`config.mk`:
```
export PLATFORM = ihp-sg13g2
export DESIGN_NAME = dice_roll_engine
export DESIGN_NICKNAME = d
export VERILOG_FILES = /design/src/rtl/dice_roll_engine.sv
export SDC_FILE = /design/constraint.sdc
export NUM_CORES = 1
export LEC_CHECK = 0
export BUFFER_PORTS_ARGS = -buffer_cell sg13g2_buf_2
export CAP_MARGIN = 20
export CORE_MARGIN = 35
export CORE_UTILIZATION = 60
export DETAILED_ROUTE_END_ITERATION = 10
export PLACE_DENSITY = 0.85
export SETUP_SLACK_MARGIN = 0.02
export SYNTH_ARGS = -nofsm -noshare
export SYNTH_HDL_FRONTEND = slang
export SYNTH_SLANG_ARGS = --single-unit
```
`constraint.sdc`:
```
create_clock -name clk -period 2.9 [get_ports clk]
set_input_delay 0.29 -clock clk [delete_from_list [all_inputs] [get_ports clk]]
set_output_delay 0.29 -clock clk [all_outputs]
set_load 0.005 [all_outputs]
```
`src/rtl/dice_roll_engine.sv`:
```
// Parametrised dice roller: NUM_DICE dice of FACES faces from an LFSR or an external bus,
// with per-die values, sum, doubles/err flags, a saturating running total and a valid/ready output.
module dice_roll_engine #(
  parameter int          NUM_DICE  = 2,
  parameter int          FACES     = 6,
  parameter int          DIE_W     = 3,
  parameter int          SUM_W     = 4,
  parameter int          TOT_W     = 8,
  parameter logic [15:0] LFSR_SEED = 16'hACE1
) (
  input  logic                      clk,
  input  logic                      rst,
  input  logic                      start,
  input  logic                      mode_ext,
  input  logic [NUM_DICE*DIE_W-1:0] die_in,
  input  logic                      total_clr,
  input  logic                      out_ready,
  output logic                      busy,
  output logic                      out_valid,
  output logic [NUM_DICE*DIE_W-1:0] dice_out,
  output logic [SUM_W-1:0]          sum,
  output logic                      doubles,
  output logic                      err,
  output logic [TOT_W-1:0]          total,
  output logic                      overflow
);

  localparam int IDX_W = $clog2(NUM_DICE + 1);
  localparam int ACC_W = ((TOT_W > SUM_W) ? TOT_W : SUM_W) + 1;
  localparam logic [ACC_W-1:0] TOT_MAX = {{(ACC_W-TOT_W){1'b0}}, {TOT_W{1'b1}}};

  typedef enum logic [1:0] {
    IDLE = 2'd0,
    ROLL = 2'd1,
    DONE = 2'd2
  } state_t;

  state_t                    state_r;
  logic [15:0]               lfsr_r;
  logic [IDX_W-1:0]          idx_r;
  logic                      mode_r;
  logic [NUM_DICE*DIE_W-1:0] ext_r;
  logic [NUM_DICE*DIE_W-1:0] dice_r;
  logic [SUM_W-1:0]          sum_r;
  logic                      doubles_r;
  logic                      err_r;
  logic [TOT_W-1:0]          total_r;
  logic                      overflow_r;
  logic                      busy_r;
  logic                      valid_r;

  logic [DIE_W-1:0]          ext_sel_s;
  logic [DIE_W-1:0]          cand_s;
  logic                      cand_ok_s;
  logic                      all_eq_s;
  logic [ACC_W-1:0]          acc_s;

  function automatic logic die_legal(input logic [DIE_W-1:0] v);
    return (v != {DIE_W{1'b0}}) && (v <= DIE_W'(FACES));
  endfunction

  // Select the candidate die for this cycle and evaluate the doubles/total arithmetic
  always_comb begin
    ext_sel_s = DIE_W'(ext_r >> (32'(idx_r) * DIE_W));
    if (mode_r) begin
      cand_s = ext_sel_s;
    end else begin
      cand_s = lfsr_r[DIE_W-1:0];
    end
    cand_ok_s = die_legal(cand_s);
    all_eq_s  = 1'b1;
    for (int i = 1; i < NUM_DICE; i++) begin
      all_eq_s = all_eq_s & (dice_r[i*DIE_W +: DIE_W] == dice_r[DIE_W-1:0]);
    end
    acc_s = ACC_W'(total_r) + ACC_W'(sum_r);
  end

  // Roll sequencer, LFSR and running total
  always_ff @(posedge clk or posedge rst) begin
    if (rst) begin
      state_r    <= IDLE;
      lfsr_r     <= LFSR_SEED;
      idx_r      <= {IDX_W{1'b0}};
      mode_r     <= 1'b0;
      ext_r      <= {(NUM_DICE*DIE_W){1'b0}};
      dice_r     <= {(NUM_DICE*DIE_W){1'b0}};
      sum_r      <= {SUM_W{1'b0}};
      doubles_r  <= 1'b0;
      err_r      <= 1'b0;
      total_r    <= {TOT_W{1'b0}};
      overflow_r <= 1'b0;
      busy_r     <= 1'b0;
      valid_r    <= 1'b0;
    end else begin
      lfsr_r <= {lfsr_r[14:0], lfsr_r[15] ^ lfsr_r[13] ^ lfsr_r[12] ^ lfsr_r[10]};
      case (state_r)
        IDLE: begin
          if (start) begin
            mode_r    <= mode_ext;
            ext_r     <= die_in;
            sum_r     <= {SUM_W{1'b0}};
            err_r     <= 1'b0;
            doubles_r <= 1'b0;
            idx_r     <= {IDX_W{1'b0}};
            busy_r    <= 1'b1;
            state_r   <= ROLL;
          end
        end
        ROLL: begin
          if (idx_r == IDX_W'(NUM_DICE)) begin
            doubles_r <= all_eq_s;
            valid_r   <= 1'b1;
            state_r   <= DONE;
          end else if (mode_r || cand_ok_s) begin
            // External values are taken as-is; illegal ones only raise err
            for (int i = 0; i < NUM_DICE; i++) begin
              if (idx_r == IDX_W'(i)) begin
                dice_r[i*DIE_W +: DIE_W] <= cand_s;
              end
            end
            sum_r <= sum_r + SUM_W'(cand_s);
            idx_r <= idx_r + IDX_W'(1);
            if (!cand_ok_s) begin
              err_r <= 1'b1;
            end
          end
        end
        DONE: begin
          if (out_ready) begin
            valid_r <= 1'b0;
            busy_r  <= 1'b0;
            state_r <= IDLE;
          end
        end
        default: begin
          valid_r <= 1'b0;
          busy_r  <= 1'b0;
          state_r <= IDLE;
        end
      endcase

      // Clear beats a coincident handshake, discarding that roll's sum
      if (total_clr) begin
        total_r    <= {TOT_W{1'b0}};
        overflow_r <= 1'b0;
      end else if ((state_r == DONE) && out_ready && !err_r) begin
        if (acc_s > TOT_MAX) begin
          total_r    <= {TOT_W{1'b1}};
          overflow_r <= 1'b1;
        end else begin
          total_r <= acc_s[TOT_W-1:0];
        end
      end
    end
  end

  assign busy      = busy_r;
  assign out_valid = valid_r;
  assign dice_out  = dice_r;
  assign sum       = sum_r;
  assign doubles   = doubles_r;
  assign err       = err_r;
  assign total     = total_r;
  assign overflow  = overflow_r;

endmodule

```
==> results.py <==
metrics = {
    "finish": {
        "antenna_cells": 0,
        "layout-drive-gt1-share_pct": 16.2,
        "fin_nets": 292,
        "syn2layout_area_growth_pct": 11.4,
    },
    "worst_setup_path": {
        "worst_setup_path_start_kind": "register",
        "critPathCaptureType": "register",
        "cp_max_fo": 7,
        "cp.required_ps": 3000,
        "critical_path_class": "reg -> reg",
        "arrival_ps": 1600,
    },
    "global_route": {
        "grt_max_degree": 9,
        "antenna_found_initial": 0,
        "first_global_vias": 1751,
        "grt_overflow_total": 0,
        "grt_pass1_wl_um": 11200,
        "grtUsageTotal_pct": 4.14,
    },
    "sta": {
        "min_period_ps": 1490,
        "setup_viol": 0,
        "slew_headroom_pct": 77.9,
        "hold-worst-slack_ps": 198,
        "tns_ps": 0,
        "fin_skew_ps": 3.06,
        "fin_ws_ps": 1410,
        "rsz0062_at_grt": "no",
        "timing.fmax_mhz": 669,
        "fin_crit_sh_pct": 51.5,
        "hold_viol_final": 0,
        "finalMaxSlewViolations": 0,
        "drv_fanout": 0,
        "worst_pin_slew_ps": 553,
    },
    "synthesis": {
        "synthDistinctLibCells": 29,
        "yosysMostFrequentCell": "dfrbpq_1",
        "ys_ff_latch": 50,
        "yosys-top-cells-area": "dfrbpq_1, mux2_1, nand2_1, o21ai_1, a21oi_1",
        "synthTopCellsByCount": "dfrbpq_1, inv_1, nand2_1",
        "synthesis.nets": 242,
        "seq_area_frac_synth_pct": 57.5,
        "muxShareOfSynthArea_pct": 5.96,
        "synth-main-ff-cell": "dfrbpq_1",
        "syn_area_per_cell_um2": 18.5,
        "synth_top_area_share_pct": 57.5,
        "syn_inst": 230,
        "synthesis.area_um2": 4260,
        "synth-xor-area-share_pct": 4.43,
        "synth_comb_area_leader": "simple AND/OR/NAND/NOR gates",
        "yosys.area.top_type": "dfrbpq_1",
        "synth-simple-area-share_pct": 15.7,
        "yosys_warnings": 1,
        "synth_compound_area_share_pct": 11.9,
    },
    "clock_network": {
        "h-tree-depth": 3,
        "hold_buffers": 0,
        "cts_resized": 0,
        "cts.sinks": 50,
        "clkLatencyLatePin_ps": 230,
        "cts_buffers": 9,
        "cts_buffer_depth": 2,
        "cts_tree": "done",
        "clockRootBuffer": "buf_4",
        "postCtsSetupBuffers": 0,
        "clkTransAtPathRegs_ps": 50,
    },
    "outcome": {
        "status": "finished clean",
    },
    "floorplan": {
        "rows": 21,
        "chipHeight_um": 154,
        "ios": 35,
        "die_x_um": 154,
        "tap_cells": 0,
        "core_area_um2": 6670,
        "initial_core_util_pct": 63.9,
        "dieArea_um2": 23800,
    },
    "pwr": {
        "static-leakage-power_uw": 0.147,
        "power_density_nw_per_um2": 434,
        "vdd_drop_max_mv": 3.58,
    },
    "drt": {
        "first_iter_violations": 102,
        "dr.pass1.iters": 4,
        "via_per_inst": 6.14,
        "drc_errors": 0,
        "postRouteAntennaNets": 0,
        "dr_total_vias": 1744,
        "finalWirelength_um": 7180,
        "routedWlPerCell_um": 25.3,
    },
    "min_path": {
        "hp-class": "reg -> reg",
    },
    "placed_design": {
        "port_buffers": 34,
        "dp_hpwl_um": 5770,
        "gp_congestion": 0.484,
        "place_ws_ps": 1450,
    },
    "job": {
        "cap_violations": 0,
    },
}
[through the flow]
step	instances	area, µm²	util, %	power, µW
2_1_floorplan	230	4260	-	1640
3_3_place_gp	269	4580	68.7	1800
3_5_place_dp	269	4580	68.7	1810
4_1_cts	284	4750	71.2	2080
5_1_grt	284	4750	71.2	2160
6_report	284	4750	71.2	2060
[power by group]
group	switching, µW	total, µW	internal (µW)
clock	147	267	121
sequential	98.4	1240	1140
combinational	285	554	268
[sequential cells by signal, summed over array words and instances, names as in the netlist]
register,flops
mode_r,1
doubles,1
err,1
state_r,2
idx_r,2
overflow,1
out_valid,1
ext_r,6
total,8
sum,4
busy,1
lfsr_r,16
dice_out,6
[cell usage in the layout (no fill, tap or decap), drive strengths merged]
| cell type | synthesis | layout |
|---|---|---|
| xnor2 | 5 | 5 |
| nor2 | 14 | 14 |
| o21ai | 16 | 16 |
| dfrbpq | 50 | 50 |
| a21o | 6 | 6 |
| buf | 7 | 55 |
| nand2 | 21 | 21 |
| nor4 | 3 | 3 |
| nand2b | 3 | 3 |
| a21oi | 17 | 17 |
| nand3b | 3 | 3 |
| mux2 | 14 | 14 |
| nand4 | 2 | 2 |
| inv | 22 | 28 |
| and2 | 4 | 4 |
| nor3 | 3 | 3 |
| or2 | 3 | 3 |
| a22oi | 3 | 3 |
| a221oi | 6 | 6 |
| nand3 | 9 | 9 |
| nor2b | 7 | 7 |
| xor2 | 8 | 8 |
| and4 | 2 | 2 |
| or4 | 1 | 1 |
| or3 | 1 | 1 |
[cell families after synthesis]
kind of cell	after synthesis
compound gates	48
mux	14
simple gates	76
xor+xnor	13
buf+inv	29
flops	50
[layout make-up]
type / instances / area, µm²
Multi-Input combinational cell: 151 / 1620
Timing Repair Buffer: 46 / 396
Inverter: 22 / 120
Fill cell: 305 / 1920
Clock inverter: 6 / 32.7
Clock buffer: 9 / 131
Sequential cell: 50 / 2450
[path summary, 6_finish.rpt]
check                                    start                 endpoint  slack (ps)  cells after the start
max in group asynchronous                  rst   state_r[0]$_DFFE_PP0P_        1860                      5
min in group asynchronous                  rst  dice_out[4]$_DFFE_PP0P_         310                      2
max                         sum[0]$_DFFE_PP0P_     total[0]$_DFFE_PP0P_        1410                      6
max reg2reg                 sum[0]$_DFFE_PP0P_     total[0]$_DFFE_PP0P_        1410                      6
min reg2reg                lfsr_r[5]$_DFF_PP1_      lfsr_r[6]$_DFF_PP1_         200                      0
min                        lfsr_r[5]$_DFF_PP1_      lfsr_r[6]$_DFF_PP1_         200                      0
[worst max-delay path, stage by stage (launching register included)]
cell and delay (ps):
dfrbpq_1 280, a22oi_1 110, o21ai_1 190, a21oi_2 110, o21ai_1 280, nand3b_1 260
a21oi_1 120
[metal layers]
| metal | GRT usage, % | vias to the layer above | wire, µm |
|---|---|---|---|
| Metal5 | 0 | - | 0 |
| Metal4 | 0 | 0 | 97 |
| Metal3 | 6.25 | 25 | 3030 |
| Metal2 | 10.8 | 787 | 4050 |
| Metal1 | - | 932 | - |
Power figures use the tool's default switching activity.
